$ cat src/rtl/mesi_snoop_responder_if.sv
// Snoop bus, flush handshake and local update port bundle for mesi_snoop_responder.
// slave = responder side, master = bus/controller side.
interface mesi_snoop_responder_if #(
  parameter int unsigned ADDR_W = 32,
  parameter int unsigned WAYS   = 8
);
  localparam int unsigned WAY_W = $clog2(WAYS);

  logic              bus_valid;
  logic [1:0]        bus_op;
  logic [ADDR_W-1:0] bus_addr;
  logic              bus_ready;
  logic              resp_valid;
  logic              snoop_hit;
  logic              snoop_hitm;
  logic              flush_valid;
  logic [ADDR_W-1:0] flush_addr;
  logic              flush_ready;
  logic              upd_valid;
  logic [ADDR_W-1:0] upd_addr;
  logic [WAY_W-1:0]  upd_way;
  logic [1:0]        upd_state;
  logic              proto_err;

  modport slave (
    input  bus_valid, bus_op, bus_addr, flush_ready,
    input  upd_valid, upd_addr, upd_way, upd_state,
    output bus_ready, resp_valid, snoop_hit, snoop_hitm,
    output flush_valid, flush_addr, proto_err
  );

  modport master (
    output bus_valid, bus_op, bus_addr, flush_ready,
    output upd_valid, upd_addr, upd_way, upd_state,
    input  bus_ready, resp_valid, snoop_hit, snoop_hitm,
    input  flush_valid, flush_addr, proto_err
  );
endinterface

$ cat src/rtl/mesi_snoop_responder.sv
// MESI snoop responder: tag/state lookup, HIT/HITM response, M-line flush, state commit.
// Optional SNOOP_ERR_CHECK_EN: BusUpgr hitting E/M sets a sticky proto_err.
module mesi_snoop_responder #(
  parameter int unsigned ADDR_W = 32,
  parameter int unsigned SETS   = 16,
  parameter int unsigned WAYS   = 8,
  parameter int unsigned OFF_W  = 6
) (
  input logic                   clk,
  input logic                   rst,
  mesi_snoop_responder_if.slave bus
);
  localparam int unsigned IDX_W  = $clog2(SETS);
  localparam int unsigned WAY_W  = $clog2(WAYS);
  localparam int unsigned TAG_W  = ADDR_W - OFF_W - IDX_W;
  localparam int unsigned LINE_W = ADDR_W - OFF_W;

  localparam logic [1:0] MesiM = 2'b00;
  localparam logic [1:0] MesiE = 2'b01;
  localparam logic [1:0] MesiS = 2'b10;
  localparam logic [1:0] MesiI = 2'b11;

  localparam logic [1:0] OpRd   = 2'b00;
  localparam logic [1:0] OpRdX  = 2'b01;
  localparam logic [1:0] OpUpgr = 2'b10;

  typedef enum logic [1:0] {StIdle, StLookup, StFlush, StResp} fsm_e;

  // Line array: tags are never reset, only the states are.
  logic [TAG_W-1:0] tag_q     [SETS][WAYS];
  logic [1:0]       line_st_q [SETS][WAYS];

  fsm_e              fsm_q, fsm_d;
  logic [1:0]        op_q, op_d;
  logic [LINE_W-1:0] line_q, line_d;
  logic [WAY_W-1:0]  way_q, way_d;
  logic [1:0]        nxt_st_q, nxt_st_d;
  logic              wr_en_q, wr_en_d;
  logic              rsp_hit_q, rsp_hit_d;
  logic              rsp_hitm_q, rsp_hitm_d;
  logic              bus_ready_q, bus_ready_d;
  logic              resp_valid_q, resp_valid_d;
  logic              snoop_hit_q, snoop_hit_d;
  logic              snoop_hitm_q, snoop_hitm_d;
  logic              flush_valid_q, flush_valid_d;
  logic [ADDR_W-1:0] flush_addr_q, flush_addr_d;
  logic              proto_err_q, proto_err_d;

  logic [IDX_W-1:0]  lk_idx;
  logic [TAG_W-1:0]  lk_tag;
  logic              lk_hit;
  logic [WAY_W-1:0]  lk_way;
  logic [1:0]        lk_st;

  logic [IDX_W-1:0]  upd_idx;
  logic [TAG_W-1:0]  upd_tag;
  logic              tag_we;
  logic              st_we;
  logic [IDX_W-1:0]  st_idx;
  logic [WAY_W-1:0]  st_way;
  logic [1:0]        st_val;

  assign lk_idx  = line_q[IDX_W-1:0];
  assign lk_tag  = line_q[LINE_W-1:IDX_W];
  assign upd_idx = bus.upd_addr[OFF_W +: IDX_W];
  assign upd_tag = bus.upd_addr[ADDR_W-1 -: TAG_W];

  // Scan from the top way down so the lowest matching way is the one kept.
  always_comb begin
    lk_hit = 1'b0;
    lk_way = '0;
    lk_st  = MesiI;
    for (int w = int'(WAYS) - 1; w >= 0; w--) begin
      if (tag_q[lk_idx][w] == lk_tag && line_st_q[lk_idx][w] != MesiI) begin
        lk_hit = 1'b1;
        lk_way = WAY_W'(w);
        lk_st  = line_st_q[lk_idx][w];
      end
    end
  end

  always_comb begin
    fsm_d         = fsm_q;
    op_d          = op_q;
    line_d        = line_q;
    way_d         = way_q;
    nxt_st_d      = nxt_st_q;
    wr_en_d       = wr_en_q;
    rsp_hit_d     = rsp_hit_q;
    rsp_hitm_d    = rsp_hitm_q;
    resp_valid_d  = 1'b0;
    snoop_hit_d   = 1'b0;
    snoop_hitm_d  = 1'b0;
    flush_valid_d = flush_valid_q;
    flush_addr_d  = flush_addr_q;
    proto_err_d   = proto_err_q;
    tag_we        = 1'b0;
    st_we         = 1'b0;
    st_idx        = upd_idx;
    st_way        = bus.upd_way;
    st_val        = bus.upd_state;

    unique case (fsm_q)
      StIdle: begin
        if (bus.upd_valid) begin
          tag_we = 1'b1;
          st_we  = 1'b1;
        end
        if (bus.bus_valid) begin
          op_d   = bus.bus_op;
          line_d = bus.bus_addr[ADDR_W-1:OFF_W];
          fsm_d  = StLookup;
        end
      end

      StLookup: begin
        way_d      = lk_way;
        nxt_st_d   = lk_st;
        wr_en_d    = 1'b0;
        rsp_hit_d  = 1'b0;
        rsp_hitm_d = 1'b0;
        // Op 2'b11 is accepted but treated as a miss.
        if (lk_hit && op_q != 2'b11) begin
          wr_en_d    = 1'b1;
          rsp_hit_d  = (lk_st != MesiM);
          rsp_hitm_d = (lk_st == MesiM);
          nxt_st_d   = (op_q == OpRd) ? MesiS : MesiI;
`ifdef SNOOP_ERR_CHECK_EN
          if (op_q == OpUpgr && lk_st != MesiS) begin
            proto_err_d = 1'b1;
          end
`endif
        end
        if (lk_hit && lk_st == MesiM && (op_q == OpRd || op_q == OpRdX)) begin
          fsm_d         = StFlush;
          flush_valid_d = 1'b1;
          flush_addr_d  = {line_q, {OFF_W{1'b0}}};
        end else begin
          fsm_d        = StResp;
          resp_valid_d = 1'b1;
          snoop_hit_d  = rsp_hit_d;
          snoop_hitm_d = rsp_hitm_d;
        end
      end

      StFlush: begin
        if (bus.flush_ready) begin
          flush_valid_d = 1'b0;
          fsm_d         = StResp;
          resp_valid_d  = 1'b1;
          snoop_hit_d   = rsp_hit_q;
          snoop_hitm_d  = rsp_hitm_q;
        end
      end

      StResp: begin
        st_we  = wr_en_q;
        st_idx = lk_idx;
        st_way = way_q;
        st_val = nxt_st_q;
        fsm_d  = StIdle;
      end

      default: fsm_d = StIdle;
    endcase

    bus_ready_d = (fsm_d == StIdle);
  end

  always_ff @(posedge clk or posedge rst) begin
    if (rst) begin
      fsm_q         <= StIdle;
      op_q          <= 2'b00;
      line_q        <= '0;
      way_q         <= '0;
      nxt_st_q      <= MesiI;
      wr_en_q       <= 1'b0;
      rsp_hit_q     <= 1'b0;
      rsp_hitm_q    <= 1'b0;
      bus_ready_q   <= 1'b1;
      resp_valid_q  <= 1'b0;
      snoop_hit_q   <= 1'b0;
      snoop_hitm_q  <= 1'b0;
      flush_valid_q <= 1'b0;
      flush_addr_q  <= '0;
      proto_err_q   <= 1'b0;
    end else begin
      fsm_q         <= fsm_d;
      op_q          <= op_d;
      line_q        <= line_d;
      way_q         <= way_d;
      nxt_st_q      <= nxt_st_d;
      wr_en_q       <= wr_en_d;
      rsp_hit_q     <= rsp_hit_d;
      rsp_hitm_q    <= rsp_hitm_d;
      bus_ready_q   <= bus_ready_d;
      resp_valid_q  <= resp_valid_d;
      snoop_hit_q   <= snoop_hit_d;
      snoop_hitm_q  <= snoop_hitm_d;
      flush_valid_q <= flush_valid_d;
      flush_addr_q  <= flush_addr_d;
      proto_err_q   <= proto_err_d;
    end
  end

  always_ff @(posedge clk or posedge rst) begin
    if (rst) begin
      for (int s = 0; s < int'(SETS); s++) begin
        for (int w = 0; w < int'(WAYS); w++) begin
          line_st_q[s][w] <= MesiI;
        end
      end
    end else if (st_we) begin
      line_st_q[st_idx][st_way] <= st_val;
    end
  end

  always_ff @(posedge clk) begin
    if (tag_we) begin
      tag_q[upd_idx][bus.upd_way] <= upd_tag;
    end
  end

  assign bus.bus_ready   = bus_ready_q;
  assign bus.resp_valid  = resp_valid_q;
  assign bus.snoop_hit   = snoop_hit_q;
  assign bus.snoop_hitm  = snoop_hitm_q;
  assign bus.flush_valid = flush_valid_q;
  assign bus.flush_addr  = flush_addr_q;
  assign bus.proto_err   = proto_err_q;
endmodule

$ cat src/flat_wrapper.sv
// flat-port wrapper written by rule: the top's interface ports become plain ports
module mesi_snoop_responder_flat 
#(
  parameter int unsigned ADDR_W = 32,
  parameter int unsigned SETS   = 16,
  parameter int unsigned WAYS   = 8,
  parameter int unsigned OFF_W  = 6
)
  (clk, rst, bus_bus_valid, bus_bus_op, bus_bus_addr, bus_flush_ready, bus_upd_valid, bus_upd_addr, bus_upd_way, bus_upd_state, bus_bus_ready, bus_resp_valid, bus_snoop_hit, bus_snoop_hitm, bus_flush_valid, bus_flush_addr, bus_proto_err);
  mesi_snoop_responder_if #(.ADDR_W(ADDR_W), .WAYS(WAYS)) bus_i ();
  input logic clk;
  input logic rst;
  input wire logic [$bits(bus_i.bus_valid)-1:0] bus_bus_valid;
  input wire logic [$bits(bus_i.bus_op)-1:0] bus_bus_op;
  input wire logic [$bits(bus_i.bus_addr)-1:0] bus_bus_addr;
  input wire logic [$bits(bus_i.flush_ready)-1:0] bus_flush_ready;
  input wire logic [$bits(bus_i.upd_valid)-1:0] bus_upd_valid;
  input wire logic [$bits(bus_i.upd_addr)-1:0] bus_upd_addr;
  input wire logic [$bits(bus_i.upd_way)-1:0] bus_upd_way;
  input wire logic [$bits(bus_i.upd_state)-1:0] bus_upd_state;
  output wire logic [$bits(bus_i.bus_ready)-1:0] bus_bus_ready;
  output wire logic [$bits(bus_i.resp_valid)-1:0] bus_resp_valid;
  output wire logic [$bits(bus_i.snoop_hit)-1:0] bus_snoop_hit;
  output wire logic [$bits(bus_i.snoop_hitm)-1:0] bus_snoop_hitm;
  output wire logic [$bits(bus_i.flush_valid)-1:0] bus_flush_valid;
  output wire logic [$bits(bus_i.flush_addr)-1:0] bus_flush_addr;
  output wire logic [$bits(bus_i.proto_err)-1:0] bus_proto_err;
  assign bus_i.bus_valid = bus_bus_valid;
  assign bus_i.bus_op = bus_bus_op;
  assign bus_i.bus_addr = bus_bus_addr;
  assign bus_i.flush_ready = bus_flush_ready;
  assign bus_i.upd_valid = bus_upd_valid;
  assign bus_i.upd_addr = bus_upd_addr;
  assign bus_i.upd_way = bus_upd_way;
  assign bus_i.upd_state = bus_upd_state;
  assign bus_bus_ready = bus_i.bus_ready;
  assign bus_resp_valid = bus_i.resp_valid;
  assign bus_snoop_hit = bus_i.snoop_hit;
  assign bus_snoop_hitm = bus_i.snoop_hitm;
  assign bus_flush_valid = bus_i.flush_valid;
  assign bus_flush_addr = bus_i.flush_addr;
  assign bus_proto_err = bus_i.proto_err;
  mesi_snoop_responder #(.ADDR_W(ADDR_W), .SETS(SETS), .WAYS(WAYS), .OFF_W(OFF_W)) u_core (.clk(clk), .rst(rst), .bus(bus_i));
endmodule
$ cat config.mk
export PLATFORM = ihp-sg13g2
export DESIGN_NAME = mesi_snoop_responder_flat
export DESIGN_NICKNAME = d
export VERILOG_FILES = /design/src/rtl/mesi_snoop_responder_if.sv /design/src/rtl/mesi_snoop_responder.sv /design/src/flat_wrapper.sv
export SDC_FILE = /design/constraint.sdc
export NUM_CORES = 2
export LEC_CHECK = 0
export ABC_CLOCK_PERIOD_IN_PS = 19370
export BUFFER_PORTS_ARGS = -buffer_cell sg13g2_buf_4
export CAP_MARGIN = 30
export CORE_MARGIN = 24
export CORE_UTILIZATION = 49
export CTS_BUF_LIST = sg13g2_buf_16
export CTS_CLUSTER_DIAMETER = 100
export DETAILED_ROUTE_END_ITERATION = 7
export PLACE_DENSITY = 0.72
export SETUP_SLACK_MARGIN = 0.02
export SLEW_MARGIN = 10
export SYNTH_ARGS = -nofsm -noshare
export SYNTH_HDL_FRONTEND = slang
export SYNTH_SLANG_ARGS = --single-unit
$ cat constraint.sdc
create_clock -name clk -period 19.37 [get_ports clk]
set_input_delay 3.874 -clock clk [delete_from_list [all_inputs] [get_ports clk]]
set_output_delay 3.874 -clock clk [all_outputs]
set_load 0.01 [all_outputs]
-- After elaboration in Yosys (flattened, before gate mapping)
Memories as Yosys holds them, arrays and structs flattened.
Index checks and enable logic that the tools add are counted.
- flip-flop bits (word level): 325
- memory bits (writable): 2816
- bits of input ports: 76
- output and inout port bits: 38
- word-level logic and storage cells: 264
- memories: 1
- magnitude comparators: 7
- equal/unequal tests: 23
- multiplexer cells: 63
- bitwise logic cells: 4
- reduce and logical (&&, ||, !) cells: 24
- memory list (name ; words ; width ; rd ports ; clocked after memory_dff ; write ports ; line ; source):
    u_core.tag_q ; 16 ; 176 ; 1 ; 0 ; 1 ; mesi_snoop_responder.sv:30 ; logic [TAG_W-1:0] tag_q [SETS][WAYS];
- operators with widths (cell ; count):
    bitwise mux 256 bit ; 1
    == test 22 bit ; 8
    2-to-1 mux 176 bit ; 1
    demux 22 bit (select 3 bit) ; 1
    binary-select mux 16 bit (select 4 bit) ; 1
    demux 16 bit (select 4 bit) ; 1
    2-to-1 mux 16 bit ; 3
    2-to-1 mux 3 bit ; 9
    2-to-1 mux 2 bit ; 13
    2-to-1 mux 1 bit ; 24
    2-to-1 mux 22 bit ; 1
    != test 2 bit (second input constant) ; 10
    logical AND 1 bit ; 14
    >= comparator 5 bit (second input constant) ; 2
    NOT 4 -> 5 bit ; 2
    case mux 1 bit (2 select lines) ; 5
    >= comparator 4 bit (second input constant) ; 2
    logical NOT 2 bit ; 4
    < comparator 4 x 1 -> 1 bit (second input constant) ; 2
    NOT 3 -> 4 bit ; 2
    case mux 2 bit (4 select lines) ; 1
    demux 2 bit (select 3 bit) ; 1
    < comparator 5 x 1 -> 1 bit (second input constant) ; 1
    == test 2 x 1 -> 1 bit (second input constant) ; 2
    7 further kinds ; 10

-- Longest topological paths before layout
- word-level depth: 20
- mapped depth: 22
- mapped depth without buffers: 12

-- Worst setup path after synthesis
Ideal clock, no wire load.
- kind: input to register
- start: input port bus_upd_way[2]
- end: memory u_core.tag_q[1][67] (netlist bit)
- library setup time: 122 ps
- data arrival time: 5031 ps
- required time: 19248 ps
- slack: 14216 ps
- stages on the path: 9
- buffers on the path: 5
- cell sequence: buf_1 > nor2b_1 > nand2_1 > buf_1 > buf_1 > nor2_1 > buf_1 > buf_1 > mux2_1
- word-level cells in the longest chain between the ends: 6
- elaborated cells between the ends (all ways): 7
- those cells by class: order compare (2); mux (3); bitwise (1); reduce/logical (1)
- ends and longest elaborated chain (what ; line ; source):
    start: declaration ; flat_wrapper.sv:19 ; input wire logic [$bits(bus_i.upd_way)-1:0] bus_upd_way;
    NOT 3 -> 4 bit (implied by the code) (*) ; mesi_snoop_responder.sv:220 ; tag_q[upd_idx][bus.upd_way] <= upd_tag;
    >= comparator 4 bit (implied by the code) / < comparator 4 x 1 -> 1 bit (equally long branches) ; mesi_snoop_responder.sv:220 ;
    logical AND 1 bit (implied by the code) ; mesi_snoop_responder.sv:220 ;
    2-to-1 mux 22 bit (implied by the code) ; mesi_snoop_responder.sv:220 ;
    demux 22 bit (select 3 bit) (*) ; mesi_snoop_responder.sv:220 ;
    2-to-1 mux 176 bit (implied by the code) (*) ; mesi_snoop_responder.sv:220 ;
    end: declaration ; mesi_snoop_responder.sv:30 ;
Mark *: on every way between the ends. The rest lies on a longest branch, timed or not.

-- Worst setup path after layout
- start: input port bus_upd_addr[8]
- end: memory u_core.tag_q[7][116] (netlist bit)
- RTL lines (what ; line ; source):
    start: declaration ; flat_wrapper.sv:18 ; input wire logic [$bits(bus_i.upd_addr)-1:0] bus_upd_addr;
Straight into the memory's write port.

==> results.sh <==
export IMPL_crit_path_end_kind="register"
export IMPL_overflow=0
export IMPL_timing_fmax_mhz=145
export IMPL_die_x_um=798
export IMPL_switching_share_pct=22.3
export IMPL_synth_compound_area_share_pct=0.979
export IMPL_cp_buffers_inverters=4
export IMPL_place_hpwl_mm=469
export IMPL_drt_iter0_drc=5527
export IMPL_mostFrequentLayoutCells="mux2_1 (3750), dfrbpq_1 (3141), tiehi (2816)"
export IMPL_wl_metal4_mm=25.5
export IMPL_finalMaxSlewViolations=0
export IMPL_grt_max_degree=17
export IMPL_cts_setup_buffers=0
export IMPL_cts_buffers=465
export IMPL_period_minus_slack_ns=6.88
export IMPL_hold_depth=1
export IMPL_setup_worst_path_class="input port to register"
export IMPL_ant_nets=0
export IMPL_portBuffers=94
export IMPL_status="finished with violations"
export IMPL_drtPass1Iterations=5
export IMPL_synth_seq_area_share_pct=55.8
export IMPL_cp_cell_sequence="buf_4 > nor2b_1 > nand3_1 > nor2_1 > buf_1 > buf_1 > buf_1 > mux2_1"
export IMPL_setup_viol=0
export IMPL_power_density_mw_per_mm2=64.4
export IMPL_p_switching_mw=4.56
export IMPL_p_seq_share_pct=48.0
export IMPL_cpMostUsedCell="buf_1"
export IMPL_start_util_pct=49.4
export IMPL_drt_total_wl_mm=622
export IMPL_p_clk_share_pct=29.0
export IMPL_n_tap_cell=0
export IMPL_power_mw=20.4
export IMPL_cpMaxStageDelayCell="nand3_1"
export IMPL_cp_top_family="simple AND/OR/NAND/NOR gates"
export IMPL_antenna_found_initial=19
export IMPL_worst_slack_ns=12.49
export IMPL_critPathMaxFanout=7
export IMPL_final_util_pct=56.8
export IMPL_regArea_mm2=0.154
export IMPL_place_gp_congestion=0.495
export IMPL_synth_area_leaders="dfrbpq_1 (56%), mux2_1 (25%), mux4_1 (8.7%)"
export IMPL_pin_count=114
export IMPL_min_path_type="register to register"
export IMPL_drt_metal2_wl_mm=312
export IMPL_timing_final_crit_share_pct=35.5
export IMPL_synth_ff_type="dfrbpq_1"
export IMPL_synthSimpleGateAreaFrac_pct=3.44
export IMPL_wl_metal3_mm=283
export IMPL_p_leak_nw=17400
export IMPL_syn_avg_cell_area_um2=26.7
export IMPL_grt_usage_pct=12.1
export IMPL_holdBufCountCts=0
export IMPL_crit_cells=8
export IMPL_clock_skew_ns=0.0211
export IMPL_setup_tns_ns=0
export IMPL_syn_inst=10300
export IMPL_multiInputGateArea_mm2=0.108
export IMPL_ys_ff_latch=3141
export IMPL_cp_data_arrival_time_ns=7.26
export IMPL_rr_worst_depth=21
export IMPL_muxShareOfSynthArea_pct=33.4
export IMPL_num_fill_cells=26500
export IMPL_pre_cts_slack_ns=12.06
export IMPL_final_common_cell="mux2_1"
export IMPL_rsz0062_at_grt="no"
export IMPL_netlist_area_mm2=0.276
export IMPL_cts_max_level=6
export IMPL_ys_types=42
export IMPL_clock_latency_ns=0.51
export IMPL_grt_pass1_vias=97900
export IMPL_synth_xor_area_share_pct=1.24
export IMPL_die_y_um=798
export IMPL_violations="max-fanout violations"
export IMPL_grt_pass1_wl_mm=876
export IMPL_fp_dieArea_mm2=0.637
export IMPL_clock_path_buffers=4
export IMPL_drive_above_1_share_pct=4.92
export IMPL_cts_repair_resized=0
export IMPL_vias=91900
export IMPL_yosysWarningCount=1
export IMPL_synth_comb_area_leader="multiplexers"
export IMPL_clk_pin_slew_ns=0.03
export IMPL_critPathMaxStageDelay_ns=1.14
export IMPL_fin_nets=13900
export IMPL_relSlewSlack_pct=45.3
export IMPL_rows=197
export IMPL_drv_fanout=5
export IMPL_core_area_mm2=0.559
export IMPL_start_kind="input port"
export IMPL_internal_power_mw=15.9
export IMPL_cts_tree="done"
export IMPL_wl_per_cell_um=44.6
export IMPL_worst_pin_slew_ns=1.37
export IMPL_cts_num_sinks=3141
export IMPL_hold_viol_final=0
export IMPL_synth_top_area_cell="dfrbpq_1"
export IMPL_drc=0
export IMPL_ir_drop_mv=1.71
export IMPL_cp_required_ns=19.75
export IMPL_routed_via_density=6.60
export IMPL_drv_cap=0
export IMPL_synth_top_area_share_pct=55.8
export IMPL_area_delta_synth_final_pct=15.0
export IMPL_p_comb_share_pct=23.0
export IMPL_clock_tree_root_cell="buf_16"
synth_stat cells, drive strengths merged, types with 33 or more instances:
cell	instances
nand2	202
a22oi	67
and2	59
buf	1204
nand2b	75
a221oi	35
xor2	41
nand4	45
dfrbpq	3141
a21oi	47
nor3	33
nor4	60
xnor2	194
o21ai	79
nor2b	35
nor2	395
nand3	67
inv	44
mux4	632
mux2	3753
metrics by stage:
step,std cells,cell area (um^2),hold slack [ns]
after floorplan,13200,296000,0.261
after global placement,13400,293000,0.289
after detailed placement,13400,294000,0.302
after CTS,13900,317000,0.309
after global routing,13900,317000,0.320
final,13900,317000,0.311
registers in the layout (all words and copies together) (netlist names):
| name | flops |
|---|---|
| u_core.rsp_hitm_q | 1 |
| u_core.bus.snoop_hit | 1 |
| u_core.wr_en_q | 1 |
| u_core.op_q | 2 |
| u_core.line_st_q | 256 |
| u_core.tag_q | 2816 |
| u_core.bus.flush_valid | 1 |
| u_core.line_q | 26 |
| u_core.bus.snoop_hitm | 1 |
| u_core.bus.bus_ready | 1 |
| u_core.fsm_q | 2 |
| u_core.nxt_st_q | 2 |
| u_core.bus.resp_valid | 1 |
| u_core.bus.flush_addr | 26 |
| u_core.way_q | 3 |
| u_core.rsp_hit_q | 1 |
cells by family (layout without fill, tap and decap cells):
group,count (synthesis),after routing
AO/OA/AOI/OAI,253,253
XOR/XNOR,235,235
buffers and inverters,1248,2012
flip-flops,3141,3141
multiplexers,4385,4385
other,2,2827
AND/OR/NAND/NOR,1070,1070
worst reg2reg max path: stages, from the launching register on:
cell	delay [ns]
dfrbpq_1	0.37
buf_1	0.29
buf_1	0.29
buf_1	0.37
buf_1	0.25
buf_1	0.30
buf_1	0.32
buf_1	0.32
buf_1	0.35
buf_1	0.42
buf_1	0.34
mux4_1	0.34
mux4_1	0.29
xnor2_1	0.13
nor4_1	0.19
and4_1	0.41
a21oi_1	0.10
a21o_1	0.15
o21ai_1	0.17
or4_2	0.33
buf_1	0.56
mux2_1	0.30
cell type report:
| class | instances | area share, % |
|---|---|---|
| timing repair buffer | 1445 | 3.58 |
| inverter | 44 | 0.0783 |
| sequential | 3141 | 48.5 |
| clock buffer | 520 | 7.43 |
| antenna | 4 | 0.00686 |
| clock inverter | 3 | 0.00915 |
| multi-input combinational | 5943 | 34.0 |
| tie | 2823 | 6.46 |
layer usage:
layer | vias to the layer above | part of all wire [%] | global-route usage [%]
Metal3 | 2417 | 46 | 20.2
Metal4 | 77 | 4.1 | 0.771
Metal5 | - | 0.19 | 0.0467
Metal2 | 44700 | 50 | 28.2
Metal1 | 44700 | - | -
power groups by stage:
stage / Combinational [mW] / Clock (mW) / Sequential [mW]
global route: 4.91 / 6.12 / 9.84
global placement: 4.59 / 0 / 9.85
CTS: 4.66 / 5.89 / 9.80
detailed placement: 4.64 / 0 / 9.87
finish: 4.70 / 5.93 / 9.80
floorplan: 3.85 / 0 / 9.72
final timing paths:
kind / endpoint / slack, ns / start
hold / removal: u_core.nxt_st_q[1]$_DFFE_PP1P_ / 0.31 / u_core.nxt_st_q[1]$_DFFE_PP1P_
hold reg to reg: u_core.nxt_st_q[1]$_DFFE_PP1P_ / 0.31 / u_core.nxt_st_q[1]$_DFFE_PP1P_
min in group asynchronous: u_core.bus.flush_addr[22]$_DFFE_PP0P_ / 3.69 / rst
setup / recovery: u_core.tag_q[7][116]$_DFFE_PP_ / 12.49 / bus_upd_addr[8]
max in group asynchronous: u_core.line_q[14]$_DFFE_PP0P_ / 13.89 / rst
setup reg to reg: u_core.bus.flush_addr[18]$_DFFE_PP0P_ / 12.63 / u_core.line_q[2]$_DFFE_PP0P_
Power figures use the tool's default switching activity.
